### src/rtl/cache_fill_controller_pkg.sv
// Shared types and helpers for the cache block-fill engine.
package cache_fill_controller_pkg;

    typedef enum logic [1:0] {
        ST_FLUSH = 2'd0,
        ST_IDLE  = 2'd1,
        ST_ISSUE = 2'd2,
        ST_DRAIN = 2'd3
    } fill_state_e;

    // Counter/index width that never collapses to zero bits.
    function automatic int clog2_min1(input int value);
        return (value > 1) ? $clog2(value) : 1;
    endfunction

endpackage

### src/rtl/cache_fill_controller_rr_arbiter.sv
// Requester arbiter: fixed priority (lowest index) or round-robin starting at ptr.
module rr_arbiter
    import cache_fill_controller_pkg::*;
#(
    parameter int NUM_REQ  = 2,
    parameter int ARB_MODE = 0,
    parameter int PTR_W    = clog2_min1(NUM_REQ)
) (
    input  logic [NUM_REQ-1:0] req,
    input  logic [PTR_W-1:0]   ptr,
    output logic [NUM_REQ-1:0] gnt,
    output logic [PTR_W-1:0]   gnt_idx
);

    logic found;

    // Scan requesters from the start index, first asserted one wins.
    always_comb begin
        int start;
        int j;
        gnt     = '0;
        gnt_idx = '0;
        found   = 1'b0;
        start   = (ARB_MODE == 1) ? int'(ptr) : 0;
        j       = 0;
        for (int i = 0; i < NUM_REQ; i++) begin
            j = start + i;
            if (j >= NUM_REQ) begin
                j = j - NUM_REQ;
            end
            if (!found && req[j]) begin
                gnt[j]  = 1'b1;
                gnt_idx = PTR_W'(j);
                found   = 1'b1;
            end
        end
    end

endmodule

### src/rtl/cache_fill_controller.sv
// Block-fill engine: arbitrates cache misses, streams one word address per cycle
// to a pipelined memory and forwards the returned words to the granted cache.
//
// state    | meaning
// ---------+-----------------------------------------------------------
// ST_FLUSH | after reset, swallow in-flight memory returns for MEM_LATENCY cycles
// ST_IDLE  | wait for a miss, latch grant and block base address
// ST_ISSUE | one read per cycle, word 0..WPB-1
// ST_DRAIN | all reads issued, collect remaining returns until fill_done
module cache_fill_controller
    import cache_fill_controller_pkg::*;
#(
    parameter int NUM_REQ         = 2,
    parameter int ADDR_W          = 16,
    parameter int DATA_W          = 16,
    parameter int WORDS_PER_BLOCK = 8,
    parameter int MEM_LATENCY     = 4,
    parameter int ARB_MODE        = 0
) (
    input  logic                                 clk,
    input  logic                                 rst_n,
    input  logic [NUM_REQ-1:0]                   miss_req,
    input  logic [NUM_REQ*ADDR_W-1:0]            miss_addr,
    output logic [NUM_REQ-1:0]                   fill_busy,
    output logic [NUM_REQ-1:0]                   fill_grant,
    output logic                                 fill_valid,
    output logic [$clog2(WORDS_PER_BLOCK)-1:0]   fill_word_idx,
    output logic [DATA_W-1:0]                    fill_data,
    output logic                                 fill_done,
    output logic                                 mem_en,
    output logic [ADDR_W-1:0]                    mem_addr,
    input  logic [DATA_W-1:0]                    mem_rdata,
    input  logic                                 mem_rvalid,
    output logic                                 err_rvalid
);

    localparam int WORD_BYTES = DATA_W / 8;
    localparam int IDX_W      = $clog2(WORDS_PER_BLOCK);
    localparam int OFS_BITS   = $clog2(WORDS_PER_BLOCK * WORD_BYTES);
    localparam int PTR_W      = clog2_min1(NUM_REQ);
    localparam int FL_W       = clog2_min1(MEM_LATENCY);
    localparam logic [ADDR_W-1:0] BLK_MASK = ADDR_W'((1 << OFS_BITS) - 1);
    localparam logic [IDX_W-1:0]  LAST_IDX = IDX_W'(WORDS_PER_BLOCK - 1);

    fill_state_e         state_q, state_d;
    logic [IDX_W-1:0]    issue_cnt_q, issue_cnt_d;
    logic [IDX_W-1:0]    ret_cnt_q, ret_cnt_d;
    logic [FL_W-1:0]     flush_cnt_q, flush_cnt_d;
    logic [ADDR_W-1:0]   base_q, base_d;
    logic [NUM_REQ-1:0]  grant_q, grant_d;
    logic [PTR_W-1:0]    grant_idx_q, grant_idx_d;
    logic [PTR_W-1:0]    ptr_q, ptr_d;
    logic                fill_valid_q, fill_valid_d;
    logic [IDX_W-1:0]    fill_idx_q, fill_idx_d;
    logic [DATA_W-1:0]   fill_data_q, fill_data_d;
    logic                fill_done_q, fill_done_d;
    logic                err_q, err_d;

    logic [NUM_REQ-1:0]  arb_gnt;
    logic [PTR_W-1:0]    arb_idx;
    logic [ADDR_W-1:0]   req_addr;
    logic                accept_ret;

    rr_arbiter #(
        .NUM_REQ  (NUM_REQ),
        .ARB_MODE (ARB_MODE),
        .PTR_W    (PTR_W)
    ) u_arb (
        .req     (miss_req),
        .ptr     (ptr_q),
        .gnt     (arb_gnt),
        .gnt_idx (arb_idx)
    );

    // Miss address of the requester the arbiter would pick this cycle.
    always_comb begin
        req_addr = '0;
        for (int i = 0; i < NUM_REQ; i++) begin
            if (arb_gnt[i]) begin
                req_addr = miss_addr[i*ADDR_W +: ADDR_W];
            end
        end
    end

    // Next-state, counters, issue strobe and return capture.
    always_comb begin
        state_d      = state_q;
        issue_cnt_d  = issue_cnt_q;
        ret_cnt_d    = ret_cnt_q;
        flush_cnt_d  = flush_cnt_q;
        base_d       = base_q;
        grant_d      = grant_q;
        grant_idx_d  = grant_idx_q;
        ptr_d        = ptr_q;
        fill_valid_d = 1'b0;
        fill_idx_d   = fill_idx_q;
        fill_data_d  = fill_data_q;
        fill_done_d  = 1'b0;
        err_d        = err_q;
        mem_en       = 1'b0;
        mem_addr     = '0;
        // Once fill_done is showing, the block is complete; nothing more belongs to it.
        accept_ret   = (state_q == ST_ISSUE) || (state_q == ST_DRAIN && !fill_done_q);

        case (state_q)
            ST_FLUSH: begin
                if (flush_cnt_q == FL_W'(MEM_LATENCY - 1)) begin
                    flush_cnt_d = '0;
                    state_d     = ST_IDLE;
                end else begin
                    flush_cnt_d = flush_cnt_q + FL_W'(1);
                end
            end
            ST_IDLE: begin
                if (mem_rvalid) begin
                    err_d = 1'b1;
                end
                if (|miss_req) begin
                    grant_d     = arb_gnt;
                    grant_idx_d = arb_idx;
                    base_d      = req_addr & ~BLK_MASK;
                    issue_cnt_d = '0;
                    ret_cnt_d   = '0;
                    state_d     = ST_ISSUE;
                end
            end
            ST_ISSUE: begin
                mem_en      = 1'b1;
                mem_addr    = base_q + ADDR_W'(issue_cnt_q) * ADDR_W'(WORD_BYTES);
                issue_cnt_d = issue_cnt_q + IDX_W'(1);
                if (issue_cnt_q == LAST_IDX) begin
                    state_d = ST_DRAIN;
                end
            end
            ST_DRAIN: begin
                if (fill_done_q) begin
                    grant_d = '0;
                    state_d = ST_IDLE;
                    if (ARB_MODE == 1) begin
                        ptr_d = (grant_idx_q == PTR_W'(NUM_REQ - 1)) ? '0
                                                                     : grant_idx_q + PTR_W'(1);
                    end
                end
            end
            default: state_d = ST_FLUSH;
        endcase

        if (accept_ret && mem_rvalid) begin
            fill_valid_d = 1'b1;
            fill_idx_d   = ret_cnt_q;
            fill_data_d  = mem_rdata;
            fill_done_d  = (ret_cnt_q == LAST_IDX);
            ret_cnt_d    = ret_cnt_q + IDX_W'(1);
        end
    end

    // State and output registers with synchronous active-low reset.
    always_ff @(posedge clk) begin
        if (!rst_n) begin
            state_q      <= ST_FLUSH;
            issue_cnt_q  <= '0;
            ret_cnt_q    <= '0;
            flush_cnt_q  <= '0;
            base_q       <= '0;
            grant_q      <= '0;
            grant_idx_q  <= '0;
            ptr_q        <= '0;
            fill_valid_q <= 1'b0;
            fill_idx_q   <= '0;
            fill_data_q  <= '0;
            fill_done_q  <= 1'b0;
            err_q        <= 1'b0;
        end else begin
            state_q      <= state_d;
            issue_cnt_q  <= issue_cnt_d;
            ret_cnt_q    <= ret_cnt_d;
            flush_cnt_q  <= flush_cnt_d;
            base_q       <= base_d;
            grant_q      <= grant_d;
            grant_idx_q  <= grant_idx_d;
            ptr_q        <= ptr_d;
            fill_valid_q <= fill_valid_d;
            fill_idx_q   <= fill_idx_d;
            fill_data_q  <= fill_data_d;
            fill_done_q  <= fill_done_d;
            err_q        <= err_d;
        end
    end

    assign fill_grant    = grant_q;
    assign fill_valid    = fill_valid_q;
    assign fill_word_idx = fill_idx_q;
    assign fill_data     = fill_data_q;
    assign fill_done     = fill_done_q;
    assign err_rvalid    = err_q;
    assign fill_busy     = miss_req & ~(grant_q & {NUM_REQ{fill_done_q}});

endmodule

### config.mk
export PLATFORM = asap7
export DESIGN_NAME = cache_fill_controller
export DESIGN_NICKNAME = d
export VERILOG_FILES = /design/src/rtl/cache_fill_controller_pkg.sv /design/src/rtl/cache_fill_controller_rr_arbiter.sv /design/src/rtl/cache_fill_controller.sv
export SDC_FILE = /design/constraint.sdc
export NUM_CORES = 1
export LEC_CHECK = 0
export ABC_AREA = 0
export BUFFER_PORTS_ARGS = -buffer_cell BUFx3_ASAP7_75t_R
export CAP_MARGIN = 40
export CORE_ASPECT_RATIO = 0.9
export CORE_MARGIN = 1.5
export CORE_UTILIZATION = 45
export CORNER = WC
export DETAILED_ROUTE_END_ITERATION = 8
export PLACE_DENSITY = 0.77
export REMOVE_ABC_BUFFERS = 1
export SYNTH_ARGS = -nofsm -noshare
export SYNTH_HDL_FRONTEND = slang
export SYNTH_SLANG_ARGS = --single-unit
### constraint.sdc
# times in ps, capacitances in fF
create_clock -name clk -period 350 [get_ports clk]
set_input_delay 70 -clock clk [delete_from_list [all_inputs] [get_ports clk]]
set_output_delay 70 -clock clk [all_outputs]
set_load 2 [all_outputs]
==> results by group, run 1 <==
Floorplan
  • DIE AREA: 135 um^2
  • Core area: 71.0 um^2
  • Num rows: 29
  • Die Y: 11.2 um
  • Die width: 12.1 um
  • Starting Density: 47.2%
  • Total I/O pin count: 96

Cells and area
  • Layout Nets: 399
  • ANT cells: 0
  • Fill cell count: 349
  • Fraction of layout cells with a size suffix above 1: 51.6%
  • Final instance area: 42.9 um^2
  • Synth-to-Final Area Change: 27.8%

Worst setup path
  • Critical path class: flop to output port
  • Critical Path Max Stage Delay: 110 ps
  • Slowest cell on crit path: DFFHQNx1
  • Critical Path Source: state_q[1]$_SDFFE_PN0P_
  • Critical Path RT: 280 ps
  • Critical Path AT: 326 ps
  • CP Capture Type: output port
  • Cell breakdown of the critical path: INVx4 -> BUFx12f -> AND3x1 -> BUFx3
  • Setup crit start kind: flop
  • Bufs and invs on worst path: 3
  • Critical R2R Launch: state_q[1]$_SDFFE_PN0P_
  • CP max FO: 12
  • Cell family with most CP delay: flip-flops

Drt
  • Via count of the routed design: 2,573
  • Vias per Instance: 6.35
  • M2 wire length: 266 um
  • Drt wl/cell: 1.84 um
  • Iter 0 DRT Violations: 156
  • Number of remaining DRC errors: 0
  • ANT nets after route: 0
  • DRT Wirelength: 747 um
  • Pre-Repair DR Iteration Count: 4
  • M4 wire len: 56 um
  • Routed M3 length: 344 um

Timing
  • Max Slew Vio Count: 0
  • Worst-Margin Slew: 90.3 ps
  • # setup viols final: 54
  • Clock Skews: 8.59 ps
  • RSZ-0062 raised after global routing: yes
  • PnR worst setup slack: -45.8 ps
  • Fin crit period: 396 ps
  • Fmax: 2530 MHz
  • Slew headroom: 71.8%
  • Hold Vio Cnt, Final: 0
  • Final period utilization: 113%

Clocking
  • Clock root buffer: BUFx2
  • CTS hold repair buffers: 0
  • Bufs on Longest Clock Path: 2
  • Maximum level of the CTS H-tree: 2
  • CTS tree: done
  • Clk pin slew, worst setup/hold paths: 62 ps
  • Clock tree sinks: 46
  • Total CTS buffers: 5
  • Worst-Skew Late Latency: 82 ps

Global routing
  • Largest net degree at the start of global routing: 28
  • Global-route wire length before repair: 1110 um
  • Total global routing overflow: 0
  • M4 GRT Util: 1.54%
  • Vias in the first global route: 2,365
  • Global-route usage over all layers: 6.26%
  • GR Util M3: 11.7%
  • M2 usage: 13.1%
  • Layer with the highest usage: M2

Synthesis
  • Seq cells post-synth: 46
  • Syn Area/Cell: 0.122 um^2
  • Post-synthesis xor/xnor area fraction: 0.478%
  • Synth warn: 1
  • Cell count after synthesis: 275
  • Area share of and/or/nand/nor cells after synthesis: 16.2%
  • Post-synthesis sequential area ratio: 40.0%
  • Adder-Cell Fraction of Synth Area: 0%
  • Number of different library cells in the post-synthesis netlist: 29
  • Largest family of logic cells by synthesized area: compound AO/OA/AOI/OAI gates
  • Post-Syn Area: 33.6 um^2
  • Compound-Gate Fraction of Synth Area: 24.5%

Power
  • Pwr Density: 10,500 nW/um^2
  • Leakage: 674 nW
  • Worst VDD drop: 3.29 mV

Placed design
  • Post-place instance area: 39.6 um^2
  • Setup WS pre-CTS: -5.45 ps
  • GPL Wtd Cong: 0.536
  • Port bufs: 86
  • DP HPWL: 544 um

Worst hold path
  • Min-delay src: mem_rdata[7]
  • HP Class: input pin to flop

Outcome
  • Failing checks: setup timing
  • Status: finished with violations

Flow run
  • Max-Cap Viols: 0
[metal layers]
metal | vias up | part of all wire (%)
M1 | 1035 | -
M7 | - | 0
M2 | 1290 | 36
M4 | 81 | 7.5
M3 | 167 | 46
M6 | 0 | 0
M5 | 0 | 11
[flip-flops by register name (all words and copies together) (netlist names), 2 cells and up]
register,cells
base_q,12
fill_data,16
fill_grant,2
fill_word_idx,3
flush_cnt_q,2
issue_cnt_q,3
ret_cnt_q,3
state_q,2
[synthesized netlist by cell type]
cell type | n | area share, %
AND3x1 | 19 | 5.0
OR4x1 | 1 | 0.30
AO32x1 | 1 | 0.35
OR3x2 | 1 | 0.30
BUFx3 | 2 | 0.52
TIELOx1 | 1 | 0.13
INVx2 | 1 | 0.17
AND2x2 | 6 | 1.6
AND4x1 | 3 | 0.91
AOI211x1 | 1 | 0.52
NAND3x2 | 1 | 0.87
BUFx2 | 44 | 9.6
XNOR2x2 | 1 | 0.48
AO22x1 | 1 | 0.39
DFFHQNx1 | 46 | 40
AOI21x1 | 1 | 0.35
INVx1 | 46 | 6.0
NAND2x1 | 20 | 5.2
NOR2x1 | 4 | 1.0
OR2x2 | 3 | 0.78
OAI22x1 | 1 | 0.43
INVx4 | 1 | 0.26
OR3x1 | 1 | 0.26
OAI21x1 | 4 | 1.4
AO221x1 | 12 | 5.2
BUFx6f | 5 | 2.2
OA21x2 | 8 | 2.4
OA211x2 | 35 | 12
AO21x1 | 5 | 1.3
[worst paths after layout]
| kind | to | slack [ps] | cells past startpoint |
|---|---|---|---|
| setup / recovery | mem_addr[8] | -46 | 4 |
| hold / removal | fill_data[7]$_SDFFE_PN0P_ | 25 | 2 |
| setup reg to reg | base_q[6]$_SDFFE_PN0P_ | -25 | 5 |
| hold reg to reg | fill_word_idx[0]$_SDFFE_PN0P_ | 86 | 1 |
[cell families (layout without fill, tap and decap cells)]
logic type / count (synthesis) / in the layout
buffers and inverters: 99 / 167
xor gates and xnor gates: 1 / 1
and+or+nand+nor: 59 / 63
other: 1 / 1
AOI/OAI and AO/OA: 69 / 69
DFF: 46 / 46
[power breakdown]
group / internal [W] / leakage [nW] / switching (W)
sequential: 0.000173 / 118 / 0.0000147
clock: 0.0000270 / 11.8 / 0.0000371
combinational: 0.000110 / 545 / 0.0000877
[final cells by class]
type | count | area (um^2) | area share (%)
Multi-Input combinational cell | 133 | 14.4 | 33.6
Sequential cell | 46 | 13.4 | 31.3
Timing Repair Buffer | 111 | 10.4 | 24.1
Inverter | 48 | 2.20 | 5.13
Tap cell | 58 | 1.69 | 3.94
Clock buffer | 8 | 0.758 | 1.77
Tie cell | 1 | 0.0437 | 0.102
[cell usage in the layout, fill, tap and decap left out, drive strengths merged]
cell    Yosys  layout
AO21        5       5
BUF        51     119
OR4         1       1
NAND2      20      20
XNOR2       1       1
AND4        3       3
NOR2        4       4
OR3         2       5
AO221      12      12
TIELO       1       1
AND2        6       6
AND3       19      19
OAI22       1       1
OA21        8       8
NAND3       1       2
AO32        1       1
AO22        1       1
OA211      35      35
DFFHQN     46      46
INV        48      48
OR2         3       3
OAI21       4       4
AOI211      1       1
AOI21       1       1
[stage by stage]
stage / TNS, ps / power [W] / hold slack [ps] / util [%] / cells
6_report: -1308 / 0.000450 / 24.7 / 60.4 / 405
5_1_grt: -1985 / 0.000466 / 13.7 / 60.4 / 405
4_1_cts: -1069 / 0.000435 / 21.9 / 58.5 / 392
3_5_place_dp: -6.40 / 0.000358 / 86.3 / 55.8 / 379
3_3_place_gp: 0 / 0.000356 / 86.9 / 55.8 / 379
2_1_floorplan: -2545 / 0.000309 / 73.3 / - / 224
[repair_timing]
action / in CTS / in global routing
gates cloned: 2 / 4
pin swaps: 3 / 5
gates resized for setup: 19 / 9
setup buffers: 3 / 9
endpoints found under the setup margin: 20 / 56
[worst reg2reg max path, stage by stage, from the launching register on]
cell and delay, ps:
DFFHQNx1 109, INVx4 29, BUFx2 58, OR3x2 72, AO221x1 52, OA211x2 54
Power figures use the tool's default switching activity.
==> inputs of run 2 (changes only) <==
- CAP_MARGIN: 40 -> default
- TNS_END_PERCENT: default -> 30
==> run 2 against run 1 <==
The flow still finishes with violations (setup timing). Flip-flop and latch count unchanged. Via count decreased by 4.1%. Power is 3.8% lower. Largest power group is now sequential cells. Critical endpoint is now mem_addr[13]. First-iteration DRC count shrank 21%. Critical path type unchanged. Highest routed layer unchanged. Critical path depth is the same. Routed wire length decreased by 7.0%.
==> results by group, run 2 (synthesized netlist as in run 1, its figures left out) <==
Cells and area
  • Layout Nets: 386
  • ANT cells: 0
  • Fill cell count: 358
  • Max reg flops: 16
  • Most common cell after layout, fill and taps aside: BUFx3
  • Fraction of layout cells with a size suffix above 1: 50.9%
  • Synth-to-Final Area Change: 24.0%
  • Non-filler cells, final: 392
  • Most frequent cells in the layout: 87 x BUFx3, 46 x DFFHQNx1, 45 x INVx1

Clocking
  • Clock tree sinks: 46
  • Clk pin slew, worst setup/hold paths: 61 ps
  • CTS tree: done
  • Worst-Skew Late Latency: 81 ps
  • CTS hold repair buffers: 0
  • Maximum level of the CTS H-tree: 2
  • Bufs on Longest Clock Path: 2
  • Total CTS buffers: 5
  • Clock root buffer: BUFx2

Power
  • Pwr Density: 10,400 nW/um^2
  • Pwr Total: 0.000433 W
  • Clock Power Share: 14.8%
  • Switching power: 0.000133 W
  • Sw Ratio: 30.7%
  • Leakage: 648 nW
  • Logic pwr share: 41.8%
  • Internal power: 0.000300 W
  • Part of the power in registers: 43.4%
  • Worst VDD drop: 3.41 mV

Worst setup path
  • CP max FO: 12
  • Critical Path RT: 280 ps
  • Critical Path AT: 319 ps
  • CP Capture Type: output port
  • Setup crit start kind: flop
  • Critical path class: flop to output port

Floorplan
  • Starting Density: 47.2%
  • DIE AREA: 135 um^2
  • Die Y: 11.2 um
  • Total I/O pin count: 96
  • Core area: 71.0 um^2
  • Num rows: 29
  • Die width: 12.1 um

Timing
  • # setup viols final: 54
  • Max Slew Vio Count: 0
  • RSZ-0062 raised after global routing: yes
  • Worst-Margin Slew: 91.4 ps
  • PnR worst setup slack: -39.3 ps
  • Fin crit period: 389 ps
  • Fmax: 2570 MHz
  • Slew headroom: 71.4%
  • Clock Skews: 7.81 ps
  • Hold Slack: 24.8 ps
  • Hold Vio Cnt, Final: 0
  • Final period utilization: 111%

Drt
  • Pre-Repair DR Iteration Count: 4
  • Iter 0 DRT Violations: 124
  • Number of remaining DRC errors: 0
  • Drt wl/cell: 1.77 um
  • Via count of the routed design: 2,468
  • DRT Wirelength: 695 um
  • Vias per Instance: 6.30
  • ANT nets after route: 0

Placed design
  • DP HPWL: 544 um
  • Port bufs: 86
  • GPL Wtd Cong: 0.536
  • Placed cells: 379

Global routing
  • Global-route wire length before repair: 1100 um
  • Global-route usage over all layers: 6.21%
  • Largest net degree at the start of global routing: 28
  • Vias in the first global route: 2,357
  • Total global routing overflow: 0

Outcome
  • Status: finished with violations
  • Failing checks: setup timing

Worst hold path
  • HP Class: input pin to flop

Flow run
  • Max-Cap Viols: 0
-- run 2: critical path, stage by stage (launching register included) --
cell and delay (ps):
DFFHQNx1 107, INVx4 30, BUFx12f 33, AND3x1 36
BUFx3 30
-- run 2: path summary, 6_finish.rpt --
kind | endpoint | cells past startpoint | from | slack (ps)
worst max-delay path | mem_addr[13] | 4 | state_q[1]$_SDFFE_PN0P_ | -39
worst min-delay path | fill_data[7]$_SDFFE_PN0P_ | 2 | mem_rdata[7] | 25
worst max register to register | base_q[6]$_SDFFE_PN0P_ | 5 | state_q[1]$_SDFFE_PN0P_ | -38
worst min register to register | fill_word_idx[0]$_SDFFE_PN0P_ | 1 | fill_word_idx[0]$_SDFFE_PN0P_ | 85
-- run 2: stage by stage --
step                utilization (%)  setup WS [ps]  area, um^2  TNS [ps]
CTS                            58.4          -42.4        41.5     -1310
detailed placement             55.8          -5.45        39.6     -6.40
finish                         58.6          -39.3        41.6     -1309
global route                   58.6          -58.1        41.6     -1938
global placement               55.8          0.860        39.6         0
floorplan                         -           -116        29.5     -2545
-- run 2: repair_timing --
item | in CTS | in global routing
pin swaps | 1 | 0
gates cloned | 1 | 0
endpoints found under the setup margin | 20 | 55
gates resized for setup | 17 | 2
setup buffers | 3 | 1
-- run 2: final cells by class --
| type | instances | area, um^2 | area share, % |
|---|---|---|---|
| Multi-Input combinational cell | 129 | 14.0 | 33.7 |
| Sequential cell | 46 | 13.4 | 32.2 |
| Clock buffer | 8 | 0.758 | 1.82 |
| Tie cell | 1 | 0.0437 | 0.105 |
| Inverter | 48 | 2.17 | 5.22 |
| Tap cell | 58 | 1.69 | 4.06 |
| Timing Repair Buffer | 102 | 9.49 | 22.8 |
-- run 2: per-layer routing --
metal	global-route usage, %	routed length [um]
M2	13.1	251
M7	0	0
M4	1.54	43
M3	11.5	319
M6	0	0
M5	4.40	80
-- run 2: power by group through the flow --
| stage | Sequential [W] | Clock, W | Combinational [W] |
|---|---|---|---|
| finish | 0.000188 | 0.0000641 | 0.000181 |
| global route | 0.000190 | 0.0000695 | 0.000189 |
| CTS | 0.000188 | 0.0000651 | 0.000180 |
| detailed placement | 0.000194 | 0 | 0.000165 |
| global placement | 0.000193 | 0 | 0.000163 |
| floorplan | 0.000198 | 0 | 0.000111 |
